<file path="config.mk">
export PLATFORM = asap7
export DESIGN_NAME = ucdp_clk_mux_ctrl
export DESIGN_NICKNAME = d
export VERILOG_FILES = /design/src/rtl/ucdp_clk_mux_ctrl_pkg.sv /design/src/rtl/ucdp_clk_mux_ctrl.sv
export SDC_FILE = /design/constraint.sdc
export NUM_CORES = 1
export LEC_CHECK = 0
export ABC_AREA = 1
export BUFFER_PORTS_ARGS = -buffer_cell BUFx3_ASAP7_75t_R
export CORE_AREA = 0.8 0.8 9.2 8.6
export CORNER = BC
export DETAILED_ROUTE_END_ITERATION = 12
export DIE_AREA = 0 0 10 9.4
export HOLD_SLACK_MARGIN = 8.0
export PLACE_DENSITY = 0.56
export SYNTH_ARGS = -nofsm -noshare
export SYNTH_HDL_FRONTEND = slang
export SYNTH_SLANG_ARGS = --single-unit
</file>
<file path="constraint.sdc">
# times in ps, capacitances in fF
create_clock -name clk_i -period 300 [get_ports clk_i]
set_input_delay 90 -clock clk_i [delete_from_list [all_inputs] [get_ports clk_i]]
set_output_delay 90 -clock clk_i [all_outputs]
set_load 0.5 [all_outputs]
</file>
<file path="src/rtl/ucdp_clk_mux_ctrl_pkg.sv">
// Shared types and constants for the clock mux switch sequencer.
// State codes are plain constants so legacy tooling can read them.
package ucdp_clk_mux_ctrl_pkg;

    typedef logic [2:0] state_t;

    localparam state_t ST_IDLE     = 3'd0;
    localparam state_t ST_WAIT_OFF = 3'd1;
    localparam state_t ST_SETTLE   = 3'd2;
    localparam state_t ST_WAIT_ON  = 3'd3;
    localparam state_t ST_ABORT    = 3'd4;

    localparam int TMO_W_DEF = 8;
    localparam int TMO_MAX   = (1 << TMO_W_DEF) - 1;

endpackage

</file>
<file path="src/rtl/ucdp_clk_mux_ctrl.sv">
// Glitch-free switch sequencer for a 2:1 clock mux behind two clock gates.
// Gates off, flips select, settles, gates back on; bounded waits on acks.
module ucdp_clk_mux_ctrl #(
    parameter int SETTLE_W = 4,
    parameter int TMO_W    = 8
) (
    input  logic                clk_i,
    input  logic                rst_i,
    input  logic                req_i,
    input  logic                sel_req_i,
    input  logic [SETTLE_W-1:0] settle_i,
    input  logic                err_clr_i,
    input  logic                gate_ack_a_i,
    input  logic                gate_ack_b_i,
    output logic                gate_en_a_o,
    output logic                gate_en_b_o,
    output logic                sel_o,
    output logic                busy_o,
    output logic                done_o,
    output logic                err_o
);

    import ucdp_clk_mux_ctrl_pkg::*;

    localparam logic [TMO_W-1:0] TMO_LIM = '1;

    state_t              state;
    logic                target;
    logic [TMO_W-1:0]    tmo_cnt;
    logic [SETTLE_W-1:0] settle_cnt;

    logic acks_off;
    logic acks_on;
    logic tmo_hit;

    assign acks_off = !gate_ack_a_i && !gate_ack_b_i;
    assign acks_on  = gate_ack_a_i && gate_ack_b_i;
    assign tmo_hit  = (tmo_cnt == TMO_LIM);

    always_ff @(posedge clk_i) begin
        if (rst_i) begin
            state       <= ST_IDLE;
            target      <= 1'b0;
            tmo_cnt     <= '0;
            settle_cnt  <= '0;
            sel_o       <= 1'b0;
            gate_en_a_o <= 1'b1;
            gate_en_b_o <= 1'b1;
            busy_o      <= 1'b0;
            done_o      <= 1'b0;
            err_o       <= 1'b0;
        end else begin
            done_o <= 1'b0;
            // later timeout assignments override this, so a set wins
            if (err_clr_i) begin
                err_o <= 1'b0;
            end
            unique case (state)
                ST_IDLE: begin
                    if (req_i) begin
                        err_o <= 1'b0;
                        if (sel_req_i == sel_o) begin
                            done_o <= 1'b1;
                        end else begin
                            target      <= sel_req_i;
                            gate_en_a_o <= 1'b0;
                            gate_en_b_o <= 1'b0;
                            busy_o      <= 1'b1;
                            tmo_cnt     <= '0;
                            state       <= ST_WAIT_OFF;
                        end
                    end
                end
                ST_WAIT_OFF: begin
                    if (acks_off) begin
                        sel_o      <= target;
                        settle_cnt <= (settle_i == '0) ?
                                      SETTLE_W'(1) : settle_i;
                        state      <= ST_SETTLE;
                    end else if (tmo_hit) begin
                        err_o <= 1'b1;
                        state <= ST_ABORT;
                    end else begin
                        tmo_cnt <= tmo_cnt + 1'b1;
                    end
                end
                ST_SETTLE: begin
                    settle_cnt <= settle_cnt - 1'b1;
                    if (settle_cnt <= SETTLE_W'(1)) begin
                        gate_en_a_o <= 1'b1;
                        gate_en_b_o <= 1'b1;
                        tmo_cnt     <= '0;
                        state       <= ST_WAIT_ON;
                    end
                end
                ST_WAIT_ON: begin
                    if (acks_on) begin
                        done_o <= 1'b1;
                        busy_o <= 1'b0;
                        state  <= ST_IDLE;
                    end else if (tmo_hit) begin
                        err_o  <= 1'b1;
                        done_o <= 1'b1;
                        busy_o <= 1'b0;
                        state  <= ST_IDLE;
                    end else begin
                        tmo_cnt <= tmo_cnt + 1'b1;
                    end
                end
                ST_ABORT: begin
                    gate_en_a_o <= 1'b1;
                    gate_en_b_o <= 1'b1;
                    done_o      <= 1'b1;
                    busy_o      <= 1'b0;
                    state       <= ST_IDLE;
                end
                default: begin
                    state <= ST_IDLE;
                end
            endcase
        end
    end

endmodule

</file>
<file path="asap7_excerpts/config.mk">
# Excerpt of asap7/config.mk
# The design's config.mk overrides what is set with ?=.
export DONT_USE_CELLS          = *x1p*_ASAP7* *xp*_ASAP7*
export DONT_USE_CELLS          += SDF* ICG*
export PLACE_DENSITY ?= 0.60
export MIN_ROUTING_LAYER       ?= M2
export MIN_CLK_ROUTING_LAYER   ?= M4
export MAX_ROUTING_LAYER       ?= M7
</file>
<file path="asap7_excerpts/tech.lef">
# Excerpt of asap7/lef/asap7_tech_1x_201209.lef
LAYER M1
  TYPE ROUTING ;
  DIRECTION VERTICAL ;
  PITCH 0.036 ;
  WIDTH 0.018 ;
END M1
LAYER M2
  TYPE ROUTING ;
  DIRECTION HORIZONTAL ;
  WIDTH 0.018 ;
  PITCH 0.045 0.036 ;
END M2
LAYER M3
  TYPE ROUTING ;
  DIRECTION VERTICAL ;
  PITCH 0.036 ;
  WIDTH 0.018 ;
END M3
LAYER M4
  TYPE ROUTING ;
  DIRECTION HORIZONTAL ;
  PITCH 0.048 ;
  WIDTH 0.024 ;
END M4
LAYER M5
  TYPE ROUTING ;
  DIRECTION VERTICAL ;
  PITCH 0.048 ;
  WIDTH 0.024 ;
END M5
LAYER M6
  TYPE ROUTING ;
  DIRECTION HORIZONTAL ;
  PITCH 0.064 ;
  WIDTH 0.032 ;
END M6
LAYER M7
  TYPE ROUTING ;
  DIRECTION VERTICAL ;
  PITCH 0.064 ;
  WIDTH 0.032 ;
  TYPE ROUTING ;
  DIRECTION VERTICAL ;
END M7
# Excerpt of asap7/lef/asap7sc7p5t_28_R_1x_220121a.lef
SITE asap7sc7p5t
  CLASS CORE ;
  SIZE 0.054 BY 0.270 ;
END asap7sc7p5t
</file>
<file path="asap7_excerpts/setRC.tcl">
# Excerpt of asap7/setRC.tcl
# Resistance in kohm and capacitance in fF, per um of wire. Final timing uses extracted values instead.
set_layer_rc -layer M2 -resistance 4.62311E-02 -capacitance 1.84542E-01
set_layer_rc -layer M3 -resistance 3.63251E-02 -capacitance 1.53955E-01
set_layer_rc -layer M4 -resistance 2.03083E-02 -capacitance 1.89434E-01
set_layer_rc -layer M5 -resistance 1.93005E-02 -capacitance 1.71593E-01
set_layer_rc -layer M6 -resistance 1.18619E-02 -capacitance 1.76146E-01
set_layer_rc -layer M7 -resistance 1.25311E-02 -capacitance 1.47030E-01
set_wire_rc -signal -resistance 3.23151E-02 -capacitance 1.73323E-01
set_wire_rc -clock -resistance 5.13971E-02 -capacitance 1.44549E-01
</file>
<file path="asap7_excerpts/cells.lib">
/* An excerpt, not the whole library; the values are those that the flow read. Cells: for some kinds
   of gate, the type with the most total area after synthesis (run 1). Some cells of the worst setup
   path after layout (run 1) are included. Some of that path's arcs have their delay table, with
   only the index points near the path's slews and loads. All files have the units and conditions of
   the first. Other cells, attributes and tables are omitted. */
/* asap7/lib/NLDM/asap7sc7p5t_AO_RVT_FF_nldm_211120.lib.gz */
library (asap7sc7p5t_AO_RVT_FF_nldm_211120) {
  delay_model : table_lookup;
  capacitive_load_unit (1,ff);
  leakage_power_unit : "1pW";
  time_unit : "1ps";
  voltage_unit : "1V";
  nom_temperature : 0;
  nom_voltage : 0.77;
  operating_conditions (PVT_0P77V_0C) {
    process : 1;
    temperature : 0;
    voltage : 0.77;
  }
  lu_table_template (delay_template_7x7_x1) {
    variable_1 : input_net_transition;
    variable_2 : total_output_net_capacitance;
  }
  cell (AOI21x1_ASAP7_75t_R) {
    area : 0.11664;
    leakage_power () {
      value : 80.7926;
    }
    pin (Y) {
      direction : output;
      function : "(!A1 * !B) + (!A2 * !B)";
      max_capacitance : 23.04;
      timing () {
        related_pin : "A1";
        timing_sense : negative_unate;
        timing_type : combinational;
        cell_rise (delay_template_7x7_x1) {
          index_1 ("10, 20, 40");
          index_2 ("0.36, 0.72");
          values ( \
            "6.90835, 8.06032", \
            "8.19471, 9.52115", \
            "10.0914, 11.7436" \
          );
        }
      }
    }
    pin (A1) {
      direction : input;
      capacitance : 1.23979;
    }
    pin (A2) {
      direction : input;
      capacitance : 1.08977;
    }
    pin (B) {
      direction : input;
      capacitance : 1.24162;
    }
  }
}
/* asap7/lib/NLDM/asap7sc7p5t_OA_RVT_FF_nldm_211120.lib.gz */
library (asap7sc7p5t_OA_RVT_FF_nldm_211120) {
  lu_table_template (delay_template_7x7_x1) {
    variable_1 : input_net_transition;
    variable_2 : total_output_net_capacitance;
  }
  cell (OAI21x1_ASAP7_75t_R) {
    area : 0.11664;
    leakage_power () {
      value : 91.5746;
    }
    pin (Y) {
      direction : output;
      function : "(!A1 * !A2) + (!B)";
      max_capacitance : 46.08;
      timing () {
        related_pin : "A1";
        timing_sense : negative_unate;
        timing_type : combinational;
        cell_fall (delay_template_7x7_x1) {
          index_1 ("40, 80, 160");
          index_2 ("0.72, 1.44");
          values ( \
            "8.97011, 11.4134", \
            "10.5055, 13.7112", \
            "11.6569, 15.9235" \
          );
        }
      }
    }
    pin (A1) {
      direction : input;
      capacitance : 1.23921;
    }
    pin (A2) {
      direction : input;
      capacitance : 1.07892;
    }
    pin (B) {
      direction : input;
      capacitance : 1.37889;
    }
  }
}
/* asap7/lib/NLDM/asap7sc7p5t_SIMPLE_RVT_FF_nldm_211120.lib.gz */
library (asap7sc7p5t_SIMPLE_RVT_FF_nldm_250407) {
  lu_table_template (delay_template_7x7) {
    variable_1 : input_net_transition;
    variable_2 : total_output_net_capacitance;
  }
  cell (AND3x4_ASAP7_75t_R) {
    area : 0.20412;
    pin (Y) {
      direction : output;
      function : "(A * B * C)";
      max_capacitance : 184.32;
      timing () {
        related_pin : "B";
        timing_sense : positive_unate;
        timing_type : combinational;
        cell_rise (delay_template_7x7) {
          index_1 ("20, 40");
          index_2 ("2.88, 5.76");
          values ( \
            "23.5079, 26.4497", \
            "26.7587, 29.7602" \
          );
        }
      }
    }
    pin (A) {
      direction : input;
      capacitance : 1.08526;
    }
    pin (B) {
      direction : input;
      capacitance : 1.04071;
    }
    pin (C) {
      direction : input;
      capacitance : 1.07619;
    }
  }
  cell (NAND3x1_ASAP7_75t_R) {
    area : 0.16038;
    cell_leakage_power : 109.163;
    leakage_power () {
      value : 109.163;
    }
    pin (Y) {
      direction : output;
      function : "(!A) + (!B) + (!C)";
      max_capacitance : 46.08;
    }
    pin (A) {
      direction : input;
      capacitance : 1.42068;
    }
    pin (B) {
      direction : input;
      capacitance : 1.38196;
    }
    pin (C) {
      direction : input;
      capacitance : 1.33341;
    }
  }
  cell (NOR2x2_ASAP7_75t_R) {
    area : 0.1458;
    pin (Y) {
      direction : output;
      function : "(!A * !B)";
      max_capacitance : 92.16;
      timing () {
        related_pin : "B";
        timing_sense : negative_unate;
        timing_type : combinational;
        cell_rise (delay_template_7x7) {
          index_1 ("20, 40");
          index_2 ("5.76, 11.52, 23.04");
          values ( \
            "16.54, 24.08, 38.9748", \
            "21.14, 30.3126, 45.4381" \
          );
        }
      }
    }
    pin (A) {
      direction : input;
      capacitance : 2.10831;
    }
    pin (B) {
      direction : input;
      capacitance : 2.22658;
    }
  }
}
/* asap7/lib/NLDM/asap7sc7p5t_SEQ_RVT_FF_nldm_220123.lib */
library (asap7sc7p5t_SEQ_RVT_FF_nldm_220123) {
  lu_table_template (delay_template_7x7) {
    variable_1 : input_net_transition;
    variable_2 : total_output_net_capacitance;
  }
  cell (DFFHQNx1_ASAP7_75t_R) {
    area : 0.2916;
    leakage_power () {
      value : 150.698;
    }
    pin (QN) {
      direction : output;
      function : "IQN";
      max_capacitance : 46.08;
      timing () {
        related_pin : "CLK";
        timing_sense : non_unate;
        timing_type : rising_edge;
        cell_rise (delay_template_7x7) {
          index_1 ("20, 40, 80");
          index_2 ("11.52, 23.04");
          values ( \
            "71.7458, 102.15", \
            "75.4545, 105.863", \
            "80.2705, 110.691" \
          );
        }
      }
    }
    pin (CLK) {
      direction : input;
      capacitance : 0.52201;
    }
    pin (D) {
      direction : input;
      capacitance : 0.62135;
    }
    ff (IQN,IQNN) {
      clocked_on : "CLK";
      next_state : "!D";
    }
  }
}
</file>
Cells and area after synthesis (run 1), for the excerpt's cell types:

Cells by type
* DFFHQNx1: count 21, area of all instances 6.124 um^2
* AOI21x1: count 17, area of all instances 1.983 um^2
* NAND3x1: count 12, area of all instances 1.925 um^2
* OAI21x1: count 16, area of all instances 1.866 um^2
* NOR2x2: count 7, area of all instances 1.021 um^2
* AND3x4: count 1, area of all instances 0.204 um^2
* types not in the excerpt (25): count 125, area of all instances 11.445 um^2
* all cells: count 199, area of all instances 24.567 um^2

Worst setup path after layout (run 1), arc by arc:

With extracted wires. A load is pins plus wire; the timer also models wire resistance, so a delay can differ from the table's value at that load.

* kind: flip-flop to flip-flop
* launch clock arrival: 35.0 ps

Arc by arc
* DFFHQNx1: timing arc CLK -> QN, edge in and out rise -> rise, input wire delay 0.0 ps, input slew 27.9 ps, output load 14.18 fF, cell delay 79.1 ps, output arrival 114.1 ps
* INVx4: timing arc A -> Y, edge in and out rise -> fall, input wire delay 2.5 ps, input slew 94.4 ps, output load 4.95 fF, cell delay 15.1 ps, output arrival 131.8 ps
* NOR2x2: timing arc B -> Y, edge in and out fall -> rise, input wire delay 0.3 ps, input slew 22.8 ps, output load 5.91 fF, cell delay 17.2 ps, output arrival 149.3 ps
* AND3x4: timing arc B -> Y, edge in and out rise -> rise, input wire delay 0.4 ps, input slew 29.5 ps, output load 3.30 fF, cell delay 25.4 ps, output arrival 175.1 ps
* NOR2x2: timing arc B -> Y, edge in and out rise -> fall, input wire delay 0.3 ps, input slew 11.3 ps, output load 15.83 fF, cell delay 23.7 ps, output arrival 199.1 ps
* INVx2: timing arc A -> Y, edge in and out fall -> rise, input wire delay 2.3 ps, input slew 48.8 ps, output load 10.04 fF, cell delay 29.6 ps, output arrival 231.0 ps
* OAI21x1: timing arc A1 -> Y, edge in and out rise -> fall, input wire delay 0.9 ps, input slew 42.3 ps, output load 1.32 fF, cell delay 11.1 ps, output arrival 243.0 ps
* AOI21x1: timing arc A1 -> Y, edge in and out fall -> rise, input wire delay 0.1 ps, input slew 14.3 ps, output load 0.70 fF, cell delay 8.6 ps, output arrival 251.7 ps

* data arrival time: 251.8 ps
* data required time: 324.6 ps
* slack: 72.9 ps

==> impl_metrics.yaml, run 1 <==
pwr:
  combPwrFrac: 0.360
  swShare: 0.3765
  power.switching_mw: 0.1025
  seq_power_share: 0.449
  p_per_area_nw_per_um2: 10140
  p_clk_frac: 0.191
  p_leak_nw: 16.53
  peakVddDrop_mv: 2.202
  p_int_mw: 0.1698
floorplan:
  row_count: 28
  start_util: 0.3882
  die_h_um: 9.400
  fp.dieArea_um2: 94.00
  ios: 17
  core_area_um2: 63.28
  die_w_um: 10
synth:
  synth_top_area_share: 0.2493
  ys_top_cells_by_area: "DFFHQNx1 25%, AOI21x1 8.1%, NAND3x1 7.8%, OAI21x1 7.6%, NOR2x1 7.1%"
  yosysUniqueCellTypes: 31
  synth_area_um2: 24.57
  synth_top_cell_by_area: "DFFHQNx1"
  syn-num-nets: 210
  synth_cells: 199
  ys_ff_latch: 21
  synth_area_per_cell_um2: 0.1235
  ys_warn_count: 1
  synth_seq_area_share: 0.2493
timing:
  period_share: 0.7570
  fin_tns_setup_ps: 0
  final.setup.worst_slack_ps: 72.89
  drv_slew: 0
  fin_skew_ps: 3.063
  setup_viol: 0
  whs_ps: 38.13
  fmax_mhz: 4403
  tightest_slew_ps: 94.44
  grt_setup_unrepaired: "false"
  hold_violations: 0
  fin_crit_ps: 227.1
  max-slew-margin-rel: 0.7049
grt:
  gr-usage-all-layers: 0.05448
  grt_pass1_wl_um: 647
  grt_pass1_vias: 1434
  gr-total-overflow: 0
  grt_max_degree: 15
drt:
  wl_per_cell_um: 1.440
  detail-route-antenna-nets: 0
  wl_um: 386
  dr.first_iter.drc_count: 19
  m3_length_um: 168
  drtPass1Iterations: 3
  vias_per_cell: 5.750
  drc: 0
  vias: 1541
  wl_m4_um: 21
  m2Wirelength_um: 186
critical_path:
  reg2reg_slack_ps: 73
  path_max_fanout: 11
  ff2ff_path_depth: 7
  worstPathArrival_ps: 252
  crit_path_start_kind: "flip-flop"
  cp.required_ps: 325
  r2r_end: "tmo_cnt[1]"
  r2r-start: "state[2]"
  critical_path_class: "reg -> reg"
  endpoint_kind: "flip-flop"
job:
  maxCapViolCount: 0
cts:
  post-cts-setup-buffers: 0
  path_clk_slew_ps: 28
  cts_resized: 0
  clock_latency_ps: 35
  cts_tree: "done"
  clock_sinks: 21
  clk_path_buf_depth: 2
  cts_root_buf: "BUFx2"
  holdBufCountCts: 0
  h-tree-depth: 1
  cts_buffers: 3
placement:
  dp_slack_ps: 61.85
  io_buffer_count: 16
  hpwl_um: 309
  dp_cells: 264
  gp_congestion: 0.5358
finish:
  fillerInstances: 332
  multiInputGateArea_um2: 15.56
  regArea_um2: 6.124
  drive_gt1_frac: 0.3160
  area_growth_pct: 9.319
  nets: 224
  antenna_cells: 0
  stdcell_count: 268
hold_path:
  min_path_cells: 1
  whs_endpoint: "tmo_cnt[7]"
  min_from: "tmo_cnt[7]"
  min_path_type: "reg -> reg"
run_status:
  status: "finished clean"
==> power by group through the flow <==
stage / clock [mW] / sequential (mW) / combinational, mW
floorplan: 0 / 0.123 / 0.0945
detailed placement: 0 / 0.127 / 0.0989
finish: 0.0519 / 0.122 / 0.0981
CTS: 0.0543 / 0.122 / 0.0990
global placement: 0 / 0.127 / 0.0988
global route: 0.0570 / 0.123 / 0.103
==> Yosys cell counts <==
cell type and number:
OAI21x1 16, INVx1 29, NAND3x1 12, NAND2x1 9
AND2x2 8, AO21x1 8, AOI211x1 1, AOI21x1 17
BUFx6f 2, AO221x1 1, NOR2x1 20, NOR2x2 7
DFFHQNx1 21, NAND2x2 6, BUFx12f 2, INVx4 4
NAND3x2 1, AND4x2 1, OR2x2 1, NOR3x2 1
AND3x1 7, OR4x2 1, OR4x1 2, INVx2 4
OA21x2 9, XOR2x2 1, AND3x4 1, XNOR2x2 2
AOI22x1 1, BUFx2 3, NOR3x1 1
==> layer usage <==
metal / vias to the layer above / part of all wire / global-route usage
M1: 664 / - / -
M2: 826 / 0.48 / 0.1410
M3: 42 / 0.44 / 0.09396
M4: 9 / 0.054 / 0.01658
M5: 0 / 0.023 / 0.01455
M6: 0 / 0 / 0
M7: - / 0 / 0
==> per-stage QoR <==
step,total power [mW],utilization,area [um2]
finish,0.2723,0.4244,26.86
global route,0.2832,0.4244,26.86
CTS,0.2758,0.4244,26.86
detailed placement,0.2255,0.4198,26.56
global placement,0.2254,0.4198,26.56
floorplan,0.2170,-,24.57
==> cells in the final DEF (no fill, tap or decap), types with 2 or more instances in the layout <==
cell,synthesis,final
INVx1,29,29
DFFHQNx1,21,21
NOR2x1,20,20
AOI21x1,17,17
OAI21x1,16,16
BUFx3,0,16
NAND3x1,12,12
NAND2x1,9,9
OA21x2,9,9
AND2x2,8,8
AO21x1,8,8
NOR2x2,7,7
AND3x1,7,7
NAND2x2,6,6
INVx4,4,4
INVx2,4,4
BUFx2,3,4
OR4x1,2,2
XNOR2x2,2,2
==> cell type report <==
cell class,count,area share
Sequential cell,21,0.2280
Multi-Input combinational cell,134,0.5793
Inverter,37,0.06895
Timing Repair Buffer,16,0.05212
Tap cell,56,0.06080
Clock buffer,4,0.01086
==> cells by family after synthesis <==
kind of cell | Yosys count | share of synthesized area
compound gates | 53 | 0.2415
simple gates | 78 | 0.3721
buf+inv | 44 | 0.1175
flops | 21 | 0.2493
xor+xnor | 3 | 0.01958
==> worst max-delay path by stage <==
stage,startpoint,to,slack [ps],cells past startpoint
5_1_grt,state[2],tmo_cnt[4],65,7
3_5_place_dp,gate_ack_a_i,tmo_cnt[3],62,8
3_3_place_gp,gate_ack_a_i,tmo_cnt[3],62,8
6_report,state[2],tmo_cnt[1],73,7
2_1_floorplan,gate_ack_a_i,settle_cnt[1],96,8
4_1_cts,state[2],tmo_cnt[4],74,7
==> sequential cells by signal, summed over array words and instances, names as in the netlist <==
register and count:
tmo_cnt 8, done_o 1, settle_cnt 4, busy_o 1
err_o 1, sel_o 1, target 1, gate_en_b_o 1
state 3
==> worst max-delay path, stage by stage (launching register included) <==
cell and delay [ps]:
DFFHQNx1 79, INVx4 15, NOR2x2 17, AND3x4 25, NOR2x2 24, INVx2 30
OAI21x1 11, AOI21x1 9
Note: power is estimated with default switching activity, not from simulation.
==> inputs of run 2 (changes only) <==
--- a/config.mk
+++ b/config.mk
@@ -12,7 +12,7 @@
 export DETAILED_ROUTE_END_ITERATION = 12
 export DIE_AREA = 0 0 10 9.4
 export HOLD_SLACK_MARGIN = 8.0
-export PLACE_DENSITY = 0.56
+export PLACE_DENSITY = 0.58
 export SYNTH_ARGS = -nofsm -noshare
 export SYNTH_HDL_FRONTEND = slang
 export SYNTH_SLANG_ARGS = --single-unit
==> constraint.sdc (replaced) <==
# times in ps, capacitances in fF
create_clock -name clk_i -period 200 [get_ports clk_i]
set_input_delay 60 -clock clk_i [delete_from_list [all_inputs] [get_ports clk_i]]
set_output_delay 60 -clock clk_i [all_outputs]
set_load 0.5 [all_outputs]
==> impl_metrics.yaml, run 2 (synthesized netlist as in run 1, its figures left out) <==
timing:
  hold_violations: 0
  final.setup.worst_slack_ps: 19.66
  max-slew-margin-rel: 0.8399
  whs_ps: 35.75
  tightest_slew_ps: 51.23
  fin_crit_ps: 180.3
  period_share: 0.9017
  drv_slew: 0
  fin_tns_setup_ps: 0
  setup_viol: 0
  grt_setup_unrepaired: "false"
  fmax_mhz: 5545
  fin_skew_ps: 2.400
placement:
  io_buffer_count: 16
  dp_cells: 274
  hpwl_um: 313.2
  dp_slack_ps: 7.529
  placed_area_um2: 27.50
  gp_congestion: 0.5534
finish:
  final_util: 0.4392
  area_growth_pct: 13.12
  fillerInstances: 355
  nets: 234
  final_common_cell: "INVx1"
  top_regs: "tmo_cnt (8), settle_cnt (4), state (3)"
  antenna_cells: 0
  largest_reg_flops: 8
  top_register: "tmo_cnt"
  final_area_um2: 27.79
  final_cell_mix: "29 x INVx1, 25 x BUFx3, 21 x DFFHQNx1, 20 x NOR2x1, 17 x AOI21x1"
  drive_gt1_frac: 0.3468
  stdcell_count: 278
cts:
  clock_latency_ps: 36
  clock_sinks: 21
  path_clk_slew_ps: 28
  cts_tree: "done"
  cts_resized: 0
  post-cts-setup-buffers: 0
  cts_root_buf: "BUFx2"
  clk_path_buf_depth: 2
  cts_buffers: 3
  h-tree-depth: 1
  holdBufCountCts: 0
critical_path:
  critical_path_class: "reg -> reg"
  crit_buf_inv: 2
  cp_common_cell: "BUFx3"
  cp.required_ps: 226
  path_max_fanout: 5
  cp_cell_sequence: "BUFx3 -> NAND3x2 -> OAI21x1 -> NOR2x2 -> BUFx3 -> NAND3x1 -> AOI21x1"
  cpMaxStageDelayCell: "DFFHQNx1"
  worstPathArrival_ps: 206
  cpPeakStageDelay_ps: 59
  cpLargestDelayFamily: "flip-flops"
  crit_path_start_kind: "flip-flop"
  endpoint_kind: "flip-flop"
grt:
  grt_pass1_vias: 1601
  grt_pass1_wl_um: 681
  grt_max_degree: 14
  gr-total-overflow: 0
  gr-usage-all-layers: 0.05633
pwr:
  power_mw: 0.4177
  peakVddDrop_mv: 3.171
  p_leak_nw: 17.91
  p_per_area_nw_per_um2: 15030
drt:
  m3_length_um: 189
  vias_per_cell: 5.741
  vias: 1596
  wl_um: 389
  drtPass1Iterations: 4
  m2Wirelength_um: 176
  wl_per_cell_um: 1.399
  drc: 0
  dr.first_iter.drc_count: 34
  detail-route-antenna-nets: 0
  wl_m4_um: 14
floorplan:
  die_h_um: 9.400
  fp.dieArea_um2: 94.00
  row_count: 28
  die_w_um: 10
  start_util: 0.3882
  core_area_um2: 63.28
  ios: 17
run_status:
  status: "finished clean"
job:
  maxCapViolCount: 0
hold_path:
  min_path_type: "in -> reg"
-- run 2: cell count changes in the layout (fill, tap and decap cells not counted), sizes merged --
cell,change
BUF,+10
-- run 2: path summary, 6_finish.rpt --
check,slack (ps),cells after the start,startpoint,endpoint
setup / recovery,20,7,state[1],tmo_cnt[1]
setup reg to reg,20,7,state[1],tmo_cnt[1]
hold reg to reg,38,1,tmo_cnt[7],tmo_cnt[7]
hold / removal,36,3,settle_i[2],settle_cnt[2]
-- run 2: per-layer routing --
metal  GRT usage  share of wire
M7             0              0
M5       0.01728          0.021
M3        0.1094           0.49
M6             0              0
M2        0.1339           0.45
M4       0.01222          0.036
-- run 2: worst min-delay path, stage by stage --
cell and delay, ps:
BUFx3 11, AOI22x1 7, AOI21x1 7
-- run 2: layout make-up --
type	count	area [um2]	share of cell area
clock buffer	4	0.2916	0.01049
tap	56	1.633	0.05876
multi-input combinational	134	15.56	0.5598
sequential	21	6.124	0.2204
inverter	37	1.852	0.06663
timing repair buffer	26	2.333	0.08395
-- run 2: where the power goes --
group / internal (mW) / switching, mW / leakage [nW]
sequential: 0.171 / 0.00564 / 3.42
clock: 0.0269 / 0.0526 / 0.174
combinational: 0.0621 / 0.0991 / 14.3
total: 0.260 / 0.157 / 17.9
==> inputs of run 3 (changes only) <==
--- a/config.mk
+++ b/config.mk
@@ -7,12 +7,12 @@
 export LEC_CHECK = 0
 export ABC_AREA = 1
 export BUFFER_PORTS_ARGS = -buffer_cell BUFx3_ASAP7_75t_R
-export CORE_AREA = 0.8 0.8 9.2 8.6
+export CORE_AREA = 0.8 0.8 8.9 8.3
 export CORNER = BC
 export DETAILED_ROUTE_END_ITERATION = 12
-export DIE_AREA = 0 0 10 9.4
+export DIE_AREA = 0 0 9.7 9.1
 export HOLD_SLACK_MARGIN = 8.0
-export PLACE_DENSITY = 0.58
+export PLACE_DENSITY = 0.62
 export SYNTH_ARGS = -nofsm -noshare
 export SYNTH_HDL_FRONTEND = slang
 export SYNTH_SLANG_ARGS = --single-unit
==> impl_metrics.yaml, run 3 (synthesized netlist as in run 1, its figures left out) <==
cts:
  h-tree-depth: 1
  cts_buffers: 3
  clock_sinks: 21
  post-cts-setup-buffers: 0
  cts_resized: 0
  cts_tree: "done"
  cts_root_buf: "BUFx2"
  path_clk_slew_ps: 30
  clk_path_buf_depth: 2
  holdBufCountCts: 0
  clock_latency_ps: 36
critical_path:
  ff2ff_path_depth: 7
  crit_path_start_kind: "flip-flop"
  r2r_end: "tmo_cnt[5]"
  r2r-start: "state[1]"
  cp-endpoint: "tmo_cnt[5]"
  cp.required_ps: 226
  path_max_fanout: 7
  reg2reg_slack_ps: 18
  endpoint_kind: "flip-flop"
  crit_start: "state[1]"
  worstPathArrival_ps: 208
  critical_path_class: "reg -> reg"
finish:
  top_regs: "tmo_cnt (8), settle_cnt (4), state (3)"
  drive_gt1_frac: 0.3409
  top_register: "tmo_cnt"
  area_growth_pct: 13.30
  nets: 232
  fillerInstances: 312
  final_cell_mix: "29 x INVx1, 21 x DFFHQNx1, 21 x BUFx3, 20 x NOR2x1, 17 x AOI21x1"
  final_common_cell: "INVx1"
  antenna_cells: 0
  largest_reg_flops: 8
  final_area_um2: 27.83
placement:
  io_buffer_count: 16
  placed_area_um2: 27.38
  dp_slack_ps: 7.522
  hpwl_um: 308
  gp_congestion: 0.5375
job:
  maxCapViolCount: 0
floorplan:
  core_area_um2: 58.66
  row_count: 27
  ios: 17
  die_h_um: 9.100
  fp.dieArea_um2: 88.27
  die_w_um: 9.700
  start_util: 0.4188
grt:
  gr-usage-all-layers: 0.05875
  grt_max_degree: 14
  gr-total-overflow: 0
  grt_pass1_vias: 1490
  grt_pass1_wl_um: 662
pwr:
  p_int_mw: 0.2878
  swShare: 0.3558
  power.switching_mw: 0.1590
  p_leak_nw: 18.14
  seq_power_share: 0.396
  p_clk_frac: 0.244
  peakVddDrop_mv: 4.180
  p_per_area_nw_per_um2: 16050
  combPwrFrac: 0.361
drt:
  wl_um: 385
  vias_per_cell: 5.755
  vias: 1577
  drtPass1Iterations: 2
  wl_per_cell_um: 1.405
  dr.first_iter.drc_count: 15
  drc: 0
  detail-route-antenna-nets: 0
timing:
  fmax_mhz: 5482
  final.setup.worst_slack_ps: 17.58
  period_share: 0.9121
  hold_violations: 0
  tightest_slew_ps: 49.98
  grt_setup_unrepaired: "false"
  setup_viol: 0
  fin_crit_ps: 182.4
  max-slew-margin-rel: 0.8438
  drv_slew: 0
  fin_tns_setup_ps: 0
  fin_skew_ps: 3.082
run_status:
  status: "finished clean"
hold_path:
  min_path_type: "in -> reg"
run 3: per-layer routing:
| metal | GRT usage | wire length (um) |
|---|---|---|
| M2 | 0.1464 | 180 |
| M4 | 0.01750 | 25 |
| M7 | 0 | 0 |
| M5 | 0.01552 | 11 |
| M6 | 0 | 0 |
| M3 | 0.1051 | 167 |
run 3: through the flow:
step / power (mW) / util / instances / hold slack [ps]
5_1_grt: 0.4629 / 0.4745 / 274 / 32.78
6_report: 0.4468 / 0.4745 / 274 / 34.53
2_1_floorplan: 0.3254 / - / 199 / 35.58
3_3_place_gp: 0.3453 / 0.4668 / 270 / 37.51
3_5_place_dp: 0.3449 / 0.4668 / 270 / 37.22
4_1_cts: 0.4521 / 0.4745 / 274 / 33.77
run 3: area by class of cell:
| cell class | instances | area (um2) | area share |
|---|---|---|---|
| multi-input cells | 134 | 15.56 | 0.5589 |
| well taps | 54 | 1.575 | 0.05657 |
| repair buffers | 24 | 2.274 | 0.08172 |
| flip-flops and latches | 21 | 6.124 | 0.2200 |
| clock buffers | 4 | 0.4520 | 0.01624 |
| inverters | 37 | 1.852 | 0.06653 |
run 3: how the worst min path moves through the flow:
stage               slack [ps]             to   startpoint  cells past startpoint
floorplan                   36     tmo_cnt[7]   tmo_cnt[7]                      1
CTS                         34  settle_cnt[2]  settle_i[2]                      3
global placement            38     tmo_cnt[7]   tmo_cnt[7]                      1
global route                33  settle_cnt[2]  settle_i[2]                      3
detailed placement          37     tmo_cnt[7]   tmo_cnt[7]                      1
finish                      35  settle_cnt[2]  settle_i[2]                      3
run 3: critical path: stages (launching register included):
cell and delay, ps:
DFFHQNx1 55, BUFx6f 20, NAND3x1 11, AOI21x1 20, NOR2x2 20, NAND2x2 24, OAI21x1 11, AOI21x1 9
run 3: power by group through the flow:
stage	combinational, mW	sequential [mW]	clock (mW)
2_1_floorplan	0.142	0.184	0
3_3_place_gp	0.162	0.183	0
3_5_place_dp	0.162	0.183	0
4_1_cts	0.162	0.177	0.113
5_1_grt	0.169	0.177	0.116
6_report	0.161	0.177	0.109
